==> src/rtl/debug_pkg.sv <==
// Shared debug-unit definitions: frame header default, serializer state
// encoding and the byte-count helper used to size the snapshot.
package debug_pkg;

  localparam logic [7:0] FRAME_HEADER_DEF = 8'hA5;

  typedef enum logic [1:0] {
    ST_IDLE = 2'd0,
    ST_SEND = 2'd1,
    ST_WAIT = 2'd2,
    ST_DONE = 2'd3
  } state_t;

  function automatic int num_bytes(input int total_bits);
    return (total_bits + 7) / 8;
  endfunction

endpackage

==> src/rtl/pipeline_snapshot_serializer.sv <==
// Captures the four pipeline latches on request and streams them to the UART TX
// as header + data bytes (+ XOR checksum when SNAPSHOT_CHECKSUM_EN is defined).
module pipeline_snapshot_serializer
  import debug_pkg::*;
#(
  parameter int         IF_ID_SIZE   = 42,
  parameter int         ID_EX_SIZE   = 148,
  parameter int         EX_MEM_SIZE  = 80,
  parameter int         MEM_WB_SIZE  = 46,
  parameter logic [7:0] FRAME_HEADER = FRAME_HEADER_DEF
) (
  input  logic                   i_clk,
  input  logic                   i_reset,
  input  logic                   i_start,
  input  logic [IF_ID_SIZE-1:0]  i_IF_ID_content,
  input  logic [ID_EX_SIZE-1:0]  i_ID_EX_content,
  input  logic [EX_MEM_SIZE-1:0] i_EX_MEM_content,
  input  logic [MEM_WB_SIZE-1:0] i_MEM_WB_content,
  input  logic                   i_tx_done,
  output logic [7:0]             o_tx_byte,
  output logic                   o_tx_start,
  output logic                   o_busy,
  output logic                   o_done
);

  localparam int TOTAL_BITS = IF_ID_SIZE + ID_EX_SIZE + EX_MEM_SIZE + MEM_WB_SIZE;
  localparam int NUM_BYTES  = num_bytes(TOTAL_BITS);
  localparam int SNAP_W     = (NUM_BYTES + 1) * 8;
  localparam int IDX_W      = $clog2(NUM_BYTES + 2);
`ifdef SNAPSHOT_CHECKSUM_EN
  localparam int FRAME_LEN  = NUM_BYTES + 2;
`else
  localparam int FRAME_LEN  = NUM_BYTES + 1;
`endif
  localparam logic [IDX_W-1:0] LAST_IDX = IDX_W'(FRAME_LEN - 1);

  state_t            r_state;
  state_t            w_next;
  logic [IDX_W-1:0]  r_idx;
  logic [SNAP_W-1:0] r_snap;
  logic [7:0]        r_tx_byte;
  logic              r_tx_start;
  logic              w_capture_en;
  logic              w_accept;
  logic [7:0]        w_byte;
  logic [SNAP_W-1:0] w_capture;

  assign w_capture_en = (r_state == ST_IDLE) && i_start;
  // A done pulse in the same cycle as our start pulse belongs to no byte yet.
  assign w_accept     = (r_state == ST_WAIT) && i_tx_done && !r_tx_start;

  // Header rides in the low byte so every frame byte comes from r_snap[7:0].
  assign w_capture = SNAP_W'({i_MEM_WB_content, i_EX_MEM_content,
                              i_ID_EX_content, i_IF_ID_content, FRAME_HEADER});

  always_ff @(posedge i_clk or negedge i_reset) begin
    if (!i_reset) r_state <= ST_IDLE;
    else          r_state <= w_next;
  end

  always_comb begin
    w_next = r_state;
    case (r_state)
      ST_IDLE: if (i_start) w_next = ST_SEND;
      ST_SEND: w_next = ST_WAIT;
      ST_WAIT: if (w_accept) w_next = (r_idx == LAST_IDX) ? ST_DONE : ST_SEND;
      ST_DONE: w_next = ST_IDLE;
      default: w_next = ST_IDLE;
    endcase
  end

  always_comb begin
    o_busy = 1'b0;
    o_done = 1'b0;
    if (r_state != ST_IDLE) o_busy = 1'b1;
    if (r_state == ST_DONE) o_done = 1'b1;
  end

  always_ff @(posedge i_clk or negedge i_reset) begin
    if (!i_reset) begin
      r_idx      <= '0;
      r_tx_start <= 1'b0;
      r_tx_byte  <= 8'h00;
    end else begin
      r_tx_start <= (r_state == ST_SEND);
      if (w_capture_en)
        r_idx <= '0;
      else if (w_accept && (r_idx != LAST_IDX))
        r_idx <= r_idx + IDX_W'(1);
      if (r_state == ST_SEND)
        r_tx_byte <= w_byte;
    end
  end

  always_ff @(posedge i_clk) begin
    if (w_capture_en)
      r_snap <= w_capture;
    else if (w_accept)
      r_snap <= {8'h00, r_snap[SNAP_W-1:8]};
  end

`ifdef SNAPSHOT_CHECKSUM_EN
  localparam logic [IDX_W-1:0] CSUM_IDX = IDX_W'(NUM_BYTES + 1);
  logic [7:0] r_csum;

  // Fold only data bytes: the header (index 0) and the checksum itself are excluded.
  always_ff @(posedge i_clk) begin
    if (w_capture_en)
      r_csum <= 8'h00;
    else if (w_accept && (r_idx != '0) && (r_idx != CSUM_IDX))
      r_csum <= r_csum ^ r_tx_byte;
  end

  assign w_byte = (r_idx == CSUM_IDX) ? r_csum : r_snap[7:0];
`else
  assign w_byte = r_snap[7:0];
`endif

  assign o_tx_byte  = r_tx_byte;
  assign o_tx_start = r_tx_start;

endmodule

==> config.mk <==
export PLATFORM = asap7
export DESIGN_NAME = pipeline_snapshot_serializer
export DESIGN_NICKNAME = d
export VERILOG_FILES = /design/src/rtl/debug_pkg.sv /design/src/rtl/pipeline_snapshot_serializer.sv
export SDC_FILE = /design/constraint.sdc
export NUM_CORES = 1
export LEC_CHECK = 0
export ABC_AREA = 1
export BUFFER_PORTS_ARGS = -buffer_cell BUFx2_ASAP7_75t_R
export CAP_MARGIN = 10
export CORE_ASPECT_RATIO = 0.6
export CORE_MARGIN = 2.5
export CORE_UTILIZATION = 40
export CORNER = WC
export DETAILED_ROUTE_END_ITERATION = 8
export PLACE_DENSITY = 0.63
export SLEW_MARGIN = 20
export SYNTH_ARGS = -nofsm -noshare
export SYNTH_HDL_FRONTEND = slang
export SYNTH_SLANG_ARGS = --single-unit
==> constraint.sdc <==
# times in ps, capacitances in fF
create_clock -name i_clk -period 450 [get_ports i_clk]
set_input_delay 90 -clock i_clk [delete_from_list [all_inputs] [get_ports i_clk]]
set_output_delay 90 -clock i_clk [all_outputs]
set_load 2 [all_outputs]
# Yosys cells after proc, flatten, opt, wreduce, memory -nomap -nowiden
# Index checks and enable logic that the tools add are counted.
[op_classes]
addsub = 1
n_eq_ne = 7
n_mux = 10
reduce_logical = 10
[op_table]
columns = ["operator", "n"]
rows = [
  ["324-bit two-way mux", 2],
  ["6-bit two-way mux", 2],
  ["2-bit case mux with 4 select lines", 1],
  ["6-bit by 1-bit adder with 6-bit output (second input constant)", 1],
  ["6-bit == test (second input constant)", 1],
  ["2-bit two-way mux", 3],
  ["6-bit inequality test (second input constant)", 1],
  ["2-bit nonzero test", 3],
  ["2-bit == test (second input constant)", 2],
  ["1-bit logical AND", 4],
  ["2-bit inequality test (second input constant)", 2],
  ["2-bit by 1-bit == test with 1-bit output (second input constant)", 1],
  ["2-bit logical NOT", 1],
  ["1-bit two-way mux", 2],
  ["2-bit AND reduction", 1],
  ["1-bit logical NOT", 1],
]
[totals]
ff_bits = 341
inputBits = 320
output_inout_bits = 11
elab_cells = 34

# Logic depth before layout (Yosys ltp)
# Gate-level depths: netlist of run 1.
[depth]
word_depth = 6
mapped_depth = 9
depth_no_buf = 6

# Worst setup path before layout of run 1
# No wires, ideal clock.
[synth_timing]
path_type = "flip-flop to flip-flop"
startpoint = "register r_state[1]"
endpoint = "register r_snap[182]"
t_arrival_ps = 396.2
setup_slack_ps = 23.9
path_stages_with_launch = 10
path_buffers = 3
cell_sequence = "DFFASRHQNx1 > INVx1 > NAND2x1 > NOR2x1 > NOR2x2 > INVx2 > BUFx3 > BUFx3 > BUFx3 > OAI21x1"
[synth_between]
elab_chain_len = 4
[synth_lines]
columns = ["element", "line_no", "text"]
rows = [
  ["from (decl)", "pipeline_snapshot_serializer.sv:37", "state_t r_state;"],
  ["from (signal assigned)", "pipeline_snapshot_serializer.sv:58", "else r_state <= w_next;"],
  ["2-bit == test", "pipeline_snapshot_serializer.sv:50", "assign w_accept = (r_state == ST_WAIT) && i_tx_done && !r_tx_start;"],
  ["1-bit logical AND (2 in series)", "pipeline_snapshot_serializer.sv:50", ""],
  ["2-bit nonzero test (no line)", "-", ""],
  ["to (signal assigned)", "pipeline_snapshot_serializer.sv:97", "r_snap <= w_capture;"],
  ["to (signal assigned)", "pipeline_snapshot_serializer.sv:99", "r_snap <= {8'h00, r_snap[SNAP_W-1:8]};"],
  ["to (decl)", "pipeline_snapshot_serializer.sv:40", "logic [SNAP_W-1:0] r_snap;"],
]
# Parallel ways exist; a longest one is shown, timed or not.
# A chain may end at the register's enable or synchronous reset.

# Worst setup path in the final report of run 1
[layout_timing]
startpoint = "register r_state[1]"
endpoint = "register r_snap[134]"
# Same word-level chain as after synthesis.

==> results_dict.tcl, run 1 <==
set metrics [dict create \
    max_freq_mhz 2286 \
    yosys.area.top_type_share_pct 44.27 \
    grt_pass1_wl_um 8441 \
    switching_share_pct 37.75 \
    timing.final.crit_period_ps 437.4 \
    start_util_pct 40.87 \
    final_hold_viol_count 0 \
    grt_pass1_vias 15310 \
    worstSetupPathType "flip-flop to flip-flop" \
    cts_tree "done" \
    num_vias 16070 \
    async_flop_share_pct 4.985 \
    required_ps 561 \
    grtUsageTotal_pct 8.131 \
    area_growth_pct 27.50 \
    crit_fanout 35 \
    ant_nets 0 \
    sequential_cell_area_um2 100.9 \
    dp_hpwl_um 4205 \
    boundaryPins 331 \
    setup_ws_ps 12.60 \
    hold_path_depth 3 \
    multiInputGateArea_um2 90.12 \
    cp.arrival_ps 548 \
    r2r-start "r_state[1]" \
    p_int_uw 2163 \
    hold_class "primary input to flip-flop" \
    ys_seq_area_share_pct 47.28 \
    endpoint_kind "flip-flop" \
    reg2reg_depth 7 \
    finalClockSkew_ps 12.34 \
    regToRegSetupSlack_ps 13 \
    viasPerCell 7.027 \
    rr_endpoint "r_snap[134]" \
    dp_slack_ps 8.936 \
    switching_power_uw 1313 \
    combPwrFrac_pct 38.2 \
    setup_violations 0 \
    dieArea_um2 797.2 \
    clk_pin_slew_ps 26 \
    die_width_um 34.82 \
    power_frac_clock_pct 15.2 \
    cts_buffers 19 \
    synth_area_leaders "DFFHQNx1 (44%), AOI22x1 (21%), OAI21x1 (17%), INVx1 (6.7%), BUFx2 (3.1%)" \
    syn_area_per_cell_um2 0.1441 \
    cts-htree-levels 1 \
    yosysMostFrequentCell "INVx1" \
    hold_end "r_snap[303]" \
    period_share_pct 97.20 \
    insertion_delay_ps 127 \
    finalNetCount 2432 \
    p_per_area_mw_per_mm2 12780 \
    num_antenna_cells 0 \
    ir_drop_v 0.004480 \
    dr.pass1.iters 4 \
    ys.flop_type "DFFHQNx1" \
    netlist_area_um2 213.4 \
    tightest_slew_ps 155.7 \
    core_um2 522.2 \
    gr-total-overflow 0 \
    yosysUniqueCellTypes 21 \
    grt_max_degree 38 \
    status "finished clean" \
    drv_slew 0 \
    cts_root_buf "BUFx8" \
    rsz0062_at_grt "no" \
    yosys-top-cells-count "INVx1 (329), DFFHQNx1 (324), OAI21x1 (316)" \
    syn_inst 1481 \
    maxCapViolations 0 \
    ys_warn_count 1 \
    clock_path_buffers 3 \
    min_from "i_MEM_WB_content[25]" \
    tns_ps 0 \
    port_buffers 330 \
    place.gp.congestion 0.5746 \
    seq_power_share_pct 46.6 \
    drive_gt1_share_pct 35.12 \
    routed_wl_um 5558 \
    leakagePower_uw 3.001 \
    synth_seq_cells 341 \
    chipHeight_um 22.89 \
    drc 0 \
    drt_iter0_drc 339 \
    numClockSinks 341 \
    synth_top_cell_by_area "DFFHQNx1" \
    routedWlPerCell_um 2.430 \
    fp-row-count 65 \
    worst_setup_path_start_kind "flip-flop" \
    fillers 2510 \
    relSlewSlack_pct 51.34 \
]
## state kept, by name, indices dropped and copies added, names as in the netlist
signal      cells
r_state         2
r_idx           6
o_tx_start      1
r_snap        324
o_tx_byte       8
## layer usage
| layer | global-route usage (%) | share of wire (%) | wire [um] |
|---|---|---|---|
| M7 | 0 | 0 | 0 |
| M5 | 3.833 | 8.0 | 447 |
| M6 | 0 | 0.054 | 3 |
| M2 | 18.76 | 40 | 2197 |
| M3 | 14.31 | 43 | 2371 |
| M4 | 3.182 | 9.7 | 538 |
## cell type report
| type | instances | area share [%] |
|---|---|---|
| Clock inverter | 5 | 0.2679 |
| Clock buffer | 28 | 2.765 |
| Inverter | 330 | 5.331 |
| Tie cell | 17 | 0.2732 |
| Tap cell | 163 | 1.747 |
| Multi-Input combinational cell | 703 | 33.12 |
| Timing Repair Buffer | 700 | 19.42 |
| Sequential cell | 341 | 37.09 |
## worst max path at each step
| stage | startpoint | endpoint | slack, ps | cells past startpoint |
|---|---|---|---|---|
| 6_report | r_state[1] | r_snap[134] | 13 | 7 |
| 4_1_cts | r_state[1] | r_snap[78] | 2 | 7 |
| 5_1_grt | r_state[1] | r_snap[161] | 2 | 7 |
| 3_5_place_dp | r_state[1] | r_snap[78] | 9 | 7 |
| 2_1_floorplan | r_state[1] | r_snap[182] | 24 | 9 |
| 3_3_place_gp | r_state[1] | r_snap[77] | 12 | 7 |
## what timing repair did
item | 4_1_cts | 5_1_grt
pin swaps | 0 | 0
hold endpoints to repair | 328 | 3
hold buffers | 313 | 3
endpoints found under the setup margin | 1 | 36
gates resized for setup | 0 | 5
setup buffers | 1 | 0
## power groups by stage
stage                     sequential (uW)  clock, uW  combinational, uW
final                                1620        530               1330
after global routing                 1640        558               1410
after CTS                            1620        538               1340
after detailed placement             1650          0               1290
after global placement               1650          0               1270
after floorplan                      1620          0               1110
## cells by family (layout without fill, tap and decap cells)
| group | Yosys count | after routing | synth area share, % |
|---|---|---|---|
| compound gates | 657 | 657 | 39.95 |
| xor+xnor | 2 | 2 | 0.1503 |
| other cells | 1 | 17 | 0.02049 |
| buf+inv | 436 | 1063 | 10.50 |
| flops | 341 | 341 | 47.28 |
| simple gates | 44 | 44 | 2.097 |
## cells in the final DEF (no fill, tap or decap), types with 2 or more instances in the layout
cell type    instances
INVx1              329
BUFx5                6
AND2x2               2
NAND3x1              6
BUFx24               2
NOR2x1              17
NOR2x2               3
BUFx10               4
BUFx4f               3
INVx3                3
AO21x1              14
TIEHIx1             17
BUFx6f              17
OA21x2               4
XOR2x2               2
NAND2x1             14
BUFx8                3
AOI22x1            308
BUFx3                7
BUFx16f             16
DFFHQNx1           324
DFFASRHQNx1         17
AO22x1               8
AOI21x1              7
BUFx2              669
OAI21x1            316
## per-stage QoR
stage	hold slack, ps	cells	utilization [%]	total power, uW	cell area (um^2)
3_3_place_gp	74.79	1937	46.08	2920	240.6
3_5_place_dp	75.68	1937	46.08	2939	240.6
4_1_cts	0.5734	2284	52.05	3497	271.8
2_1_floorplan	61.75	1497	-	2728	214.1
6_report	7.861	2287	52.12	3479	272.1
5_1_grt	2.492	2287	52.12	3615	272.1
## critical path, cell delays in order, from the launching register on
cell and delay, ps:
DFFASRHQNx1 95, BUFx2 48, NAND2x2 28, NOR2x2 28, BUFx6f 46, BUFx10 66, AOI22x1 49, OAI21x1 25
(Power assumes the default switching activity.)
==> inputs of run 2 (changes only) <==
CORE_ASPECT_RATIO = 1.1   (was 0.6)
RECOVER_POWER = 100   (was unset)
==> results_dict.tcl, run 2 (same netlist as run 1, synthesis figures left out) <==
set metrics [dict create \
    m3WireLength_um 2413 \
    chipHeight_um 29.23 \
    area_growth_pct 28.57 \
    drc 0 \
    grt_pass1_vias 15210 \
    wl_m2_um 2083 \
    setup_violations 0 \
    grtUsageTotal_pct 8.047 \
    place.gp.congestion 0.5519 \
    dieArea_um2 789.8 \
    cp.arrival_ps 534 \
    largest_register_ffs 324 \
    placed_cells 1964 \
    insertion_delay_ps 133 \
    boundaryPins 331 \
    num_vias 15750 \
    worst_setup_path_start_kind "flip-flop" \
    leakagePower_uw 3.048 \
    dr.pass1.iters 4 \
    die_width_um 27.02 \
    clk_pin_slew_ps 24 \
    fp-row-count 88 \
    drive_gt1_share_pct 35.74 \
    dp_hpwl_um 4090 \
    maxCapViolations 0 \
    final_common_cell "BUFx2" \
    hold_class "primary input to flip-flop" \
    endpoint_kind "flip-flop" \
    numClockSinks 341 \
    tns_ps 0 \
    finalClockSkew_ps 12.92 \
    clock_path_buffers 3 \
    tightest_slew_ps 195.1 \
    reg2reg_depth 7 \
    finalPower_uw 3506 \
    required_ps 550 \
    drv_slew 0 \
    instances_no_fill 2322 \
    start_util_pct 40.87 \
    relSlewSlack_pct 39.04 \
    finalNetCount 2451 \
    period_share_pct 96.32 \
    wl_m4_um 527 \
    final_hold_viol_count 0 \
    ant_nets 0 \
    rsz0062_at_grt "no" \
    grt_pass1_wl_um 8270 \
    max_freq_mhz 2307 \
    largest-register "r_snap" \
    cts-htree-levels 1 \
    worstSetupPathType "flip-flop to flip-flop" \
    p_per_area_mw_per_mm2 12770 \
    hold_path_depth 4 \
    cts_buffers 21 \
    viasPerCell 6.785 \
    num_antenna_cells 0 \
    drt_iter0_drc 318 \
    cts_root_buf "BUFx8" \
    gr-total-overflow 0 \
    final_cell_mix "BUFx2 (679), INVx1 (329), DFFHQNx1 (324)" \
    port_buffers 330 \
    routed_wl_um 5454 \
    status "finished clean" \
    grt_max_degree 49 \
    routedWlPerCell_um 2.349 \
    ir_drop_v 0.007961 \
    crit_fanout 23 \
    timing.final.crit_period_ps 433.4 \
    core_um2 522.2 \
    cts_tree "done" \
]
## run 2: worst paths after layout
kind	start	to	slack (ps)
min	i_ID_EX_content[115]	r_snap[165]	12
min in group asynchronous	i_reset	o_tx_byte[7]	15
max in group asynchronous	i_reset	r_state[0]	392
max reg2reg	r_state[1]	r_snap[223]	17
max	r_state[1]	r_snap[223]	17
min reg2reg	r_snap[162]	r_snap[162]	75
## run 2: per-stage QoR
stage	hold slack, ps	util, %	cell area [um^2]	worst slack [ps]
final	12.23	52.55	274.4	16.58
after global routing	3.056	52.55	274.4	1.750
after CTS	6.069	52.59	274.6	11.43
after detailed placement	76.12	46.43	242.5	41.62
after global placement	75.30	46.43	242.5	44.67
after floorplan	61.75	-	214.1	23.86
## run 2: power breakdown
| group | switching, uW | internal (uW) | leakage (uW) |
|---|---|---|---|
| combinational | 810 | 515 | 1.85 |
| clock | 257 | 301 | 0.186 |
| sequential | 247 | 1370 | 1.01 |
| total | 1310 | 2190 | 3.05 |
## run 2: area by class of cell
cell class,count,area (um^2)
Fill cell,2548,247.8
Sequential cell,341,100.9
Clock buffer,29,7.961
Timing Repair Buffer,717,54.22
Inverter,330,14.51
Multi-Input combinational cell,703,90.06
Clock inverter,9,0.8748
Tie cell,17,0.7436
Tap cell,176,5.132
## run 2: per-layer routing
| metal | part of all wire, % | vias to the layer above | track usage [%] |
|---|---|---|---|
| M7 | 0 | - | 0 |
| M6 | 0 | 10 | 0 |
| M5 | 7.9 | 10 | 3.837 |
| M4 | 9.7 | 249 | 3.202 |
| M3 | 44 | 780 | 15.07 |
| M2 | 38 | 8422 | 17.44 |
| M1 | - | 6283 | - |
## run 2: what timing repair did
| action | in CTS | in global routing |
|---|---|---|
| setup buffers | 2 | 0 |
| resized for setup | 0 | 0 |
| hold buffers | 318 | 0 |
| setup endpoints to repair | 1 | 0 |
| endpoints found under the hold margin | 333 | 0 |
## run 2: critical path: stages, from the launching register on
cell and delay [ps]:
DFFASRHQNx1 94, INVx1 32, NAND2x1 26, NOR2x2 25, BUFx2 43, BUFx2 103
AOI22x1 46, OAI21x1 19
==> inputs of run 3 (changes only) <==
GPL_TIMING_DRIVEN = 0   (was unset)
==> results_dict.tcl, run 3 (same netlist as run 1, synthesis figures left out) <==
set metrics [dict create \
    status "finished clean" \
    crit_fanout 2 \
    p_per_area_mw_per_mm2 12810 \
    grt_use_m3_pct 15.42 \
    leakagePower_uw 3.125 \
    timing.final.crit_period_ps 437.7 \
    maxCapViolations 0 \
    p_int_uw 2247 \
    viasPerCell 6.633 \
    finalNetCount 2493 \
    switching_share_pct 36.84 \
    dp_hpwl_um 4359 \
    crit_family "buffers and inverters" \
    fp-row-count 88 \
    insertion_delay_ps 131 \
    setup_violations 0 \
    drc 0 \
    finalPower_uw 3562 \
    stdcell_area_um2 278.1 \
    place_area_um2 243.3 \
    die_width_um 27.02 \
    final_hold_viol_count 0 \
    place.gp.congestion 0.5691 \
    grt_pass1_vias 15340 \
    cts_tree "done" \
    ant_nets 0 \
    tns_ps 0 \
    endpoint_kind "output pin" \
    clk_pin_slew_ps 26 \
    largest_register_ffs 324 \
    gr-total-overflow 0 \
    tightest_slew_ps 158.5 \
    cp_cell_sequence "BUFx3 -> BUFx3 -> NOR2x1 -> BUFx3" \
    max_freq_mhz 2285 \
    largest-register "r_snap" \
    grt_util_m4_pct 3.051 \
    grt_max_degree 23 \
    final_common_cell "BUFx2" \
    dieArea_um2 789.8 \
    fin_util_pct 53.26 \
    cts_root_buf "BUFx8" \
    rsz0062_at_grt "yes" \
    cp_num_buf_inv 3 \
    drt_iter0_drc 248 \
    critPathMostFrequentCell "BUFx3" \
    cts-htree-levels 1 \
    final_cell_mix "BUFx2 (710), INVx1 (329), DFFHQNx1 (324)" \
    cp.arrival_ps 348 \
    port_buffers 330 \
    clock_path_buffers 3 \
    relSlewSlack_pct 50.48 \
    drive_gt1_share_pct 36.95 \
    combPwrFrac_pct 38.2 \
    dr.pass1.iters 3 \
    worst_setup_path_start_kind "flip-flop" \
    num_vias 15670 \
    grtUsageTotal_pct 8.120 \
    gr-max-usage-layer "M2" \
    routedWlPerCell_um 2.308 \
    power_frac_clock_pct 16.3 \
    required_ps 360 \
    numClockSinks 341 \
    max_stage_delay_ps 96 \
    area_growth_pct 30.32 \
    hold_class "primary input to flip-flop" \
    chipHeight_um 29.23 \
    routed_wl_um 5453 \
    finalClockSkew_ps 14.42 \
    seq_power_share_pct 45.5 \
    ir_drop_v 0.006617 \
    cts_buffers 21 \
    worstSetupPathType "flip-flop to output pin" \
    grt_pass1_wl_um 8342 \
    boundaryPins 331 \
    drv_slew 0 \
    grtUsagem2_pct 17.38 \
    start_util_pct 40.87 \
    core_um2 522.2 \
    period_share_pct 97.26 \
    num_antenna_cells 0 \
    crit_slowest_cell "DFFASRHQNx1" \
    switching_power_uw 1312 \
]
## run 3: changes by cell type in the layout (fill, tap and decap cells not counted), moves of 2 or more
cell | before | now
BUFx2 | 679 | 710
BUFx5 | 2 | 0
BUFx4f | 5 | 27
BUFx6f | 21 | 11
BUFx3 | 14 | 17
BUFx24 | 2 | 4
INVx6 | 3 | 0
## run 3: per-stage QoR
stage	cells	setup slack [ps]	hold slack, ps
2_1_floorplan	1497	23.86	61.75
3_3_place_gp	2003	-49.34	75.57
3_5_place_dp	2003	-50.59	76.00
4_1_cts	2363	0.3240	9.995
5_1_grt	2363	-6.236	8.973
6_report	2363	12.32	14.89
## run 3: worst paths after layout
kind / from / to / slack, ps / cells past startpoint
setup / recovery: r_state[1] / o_done / 12 / 4
hold / removal: i_EX_MEM_content[47] / r_snap[245] / 15 / 4
setup reg to reg: r_state[1] / r_snap[223] / 13 / 9
hold reg to reg: r_snap[73] / r_snap[73] / 75 / 1
max in group asynchronous: i_reset / r_idx[0] / 389 / 3
min in group asynchronous: i_reset / r_state[1] / 19 / 3
## run 3: area by class of cell
cell class	instances	area, um^2
plain buffers	106	9.769
repair buffers	653	47.68
flip-flops and latches	341	100.9
tie cells	17	0.7436
inverters	330	14.45
clock inverters	4	0.3208
well taps	176	5.132
multi-input cells	703	90.06
fillers	2624	244.1
clock buffers	33	9.069
## run 3: power by group through the flow
stage	Clock, uW	Sequential [uW]	Combinational (uW)
floorplan	0	1620	1110
global placement	0	1640	1280
detailed placement	0	1650	1290
CTS	593	1620	1360
global route	613	1640	1450
finish	582	1620	1360
## run 3: what timing repair did
item / 4_1_cts / 5_1_grt
hold buffers: 318 / 0
gates resized for setup: 45 / 33
pin swaps: 0 / 1
setup endpoints to repair: 300 / 148
hold endpoints to repair: 333 / 0
setup buffers: 5 / 0
## run 3: worst register-to-register path: cells and delay by family (launching register included)
| family | cells | stage delay, ps |
|---|---|---|
| AOI/OAI and AO/OA | 1 | 23 |
| buffers and inverters | 5 | 191 |
| DFF | 1 | 96 |
| and+or+nand+nor | 3 | 95 |
## run 3: per-layer routing
| layer | wire length, um | part of all wire [%] | vias up |
|---|---|---|---|
| M7 | 1 | 0.018 | - |
| M6 | 1 | 0.018 | 16 |
| M5 | 455 | 8.3 | 20 |
| M4 | 511 | 9.4 | 235 |
| M3 | 2415 | 44 | 702 |
| M2 | 2068 | 38 | 8334 |
| M1 | - | - | 6366 |
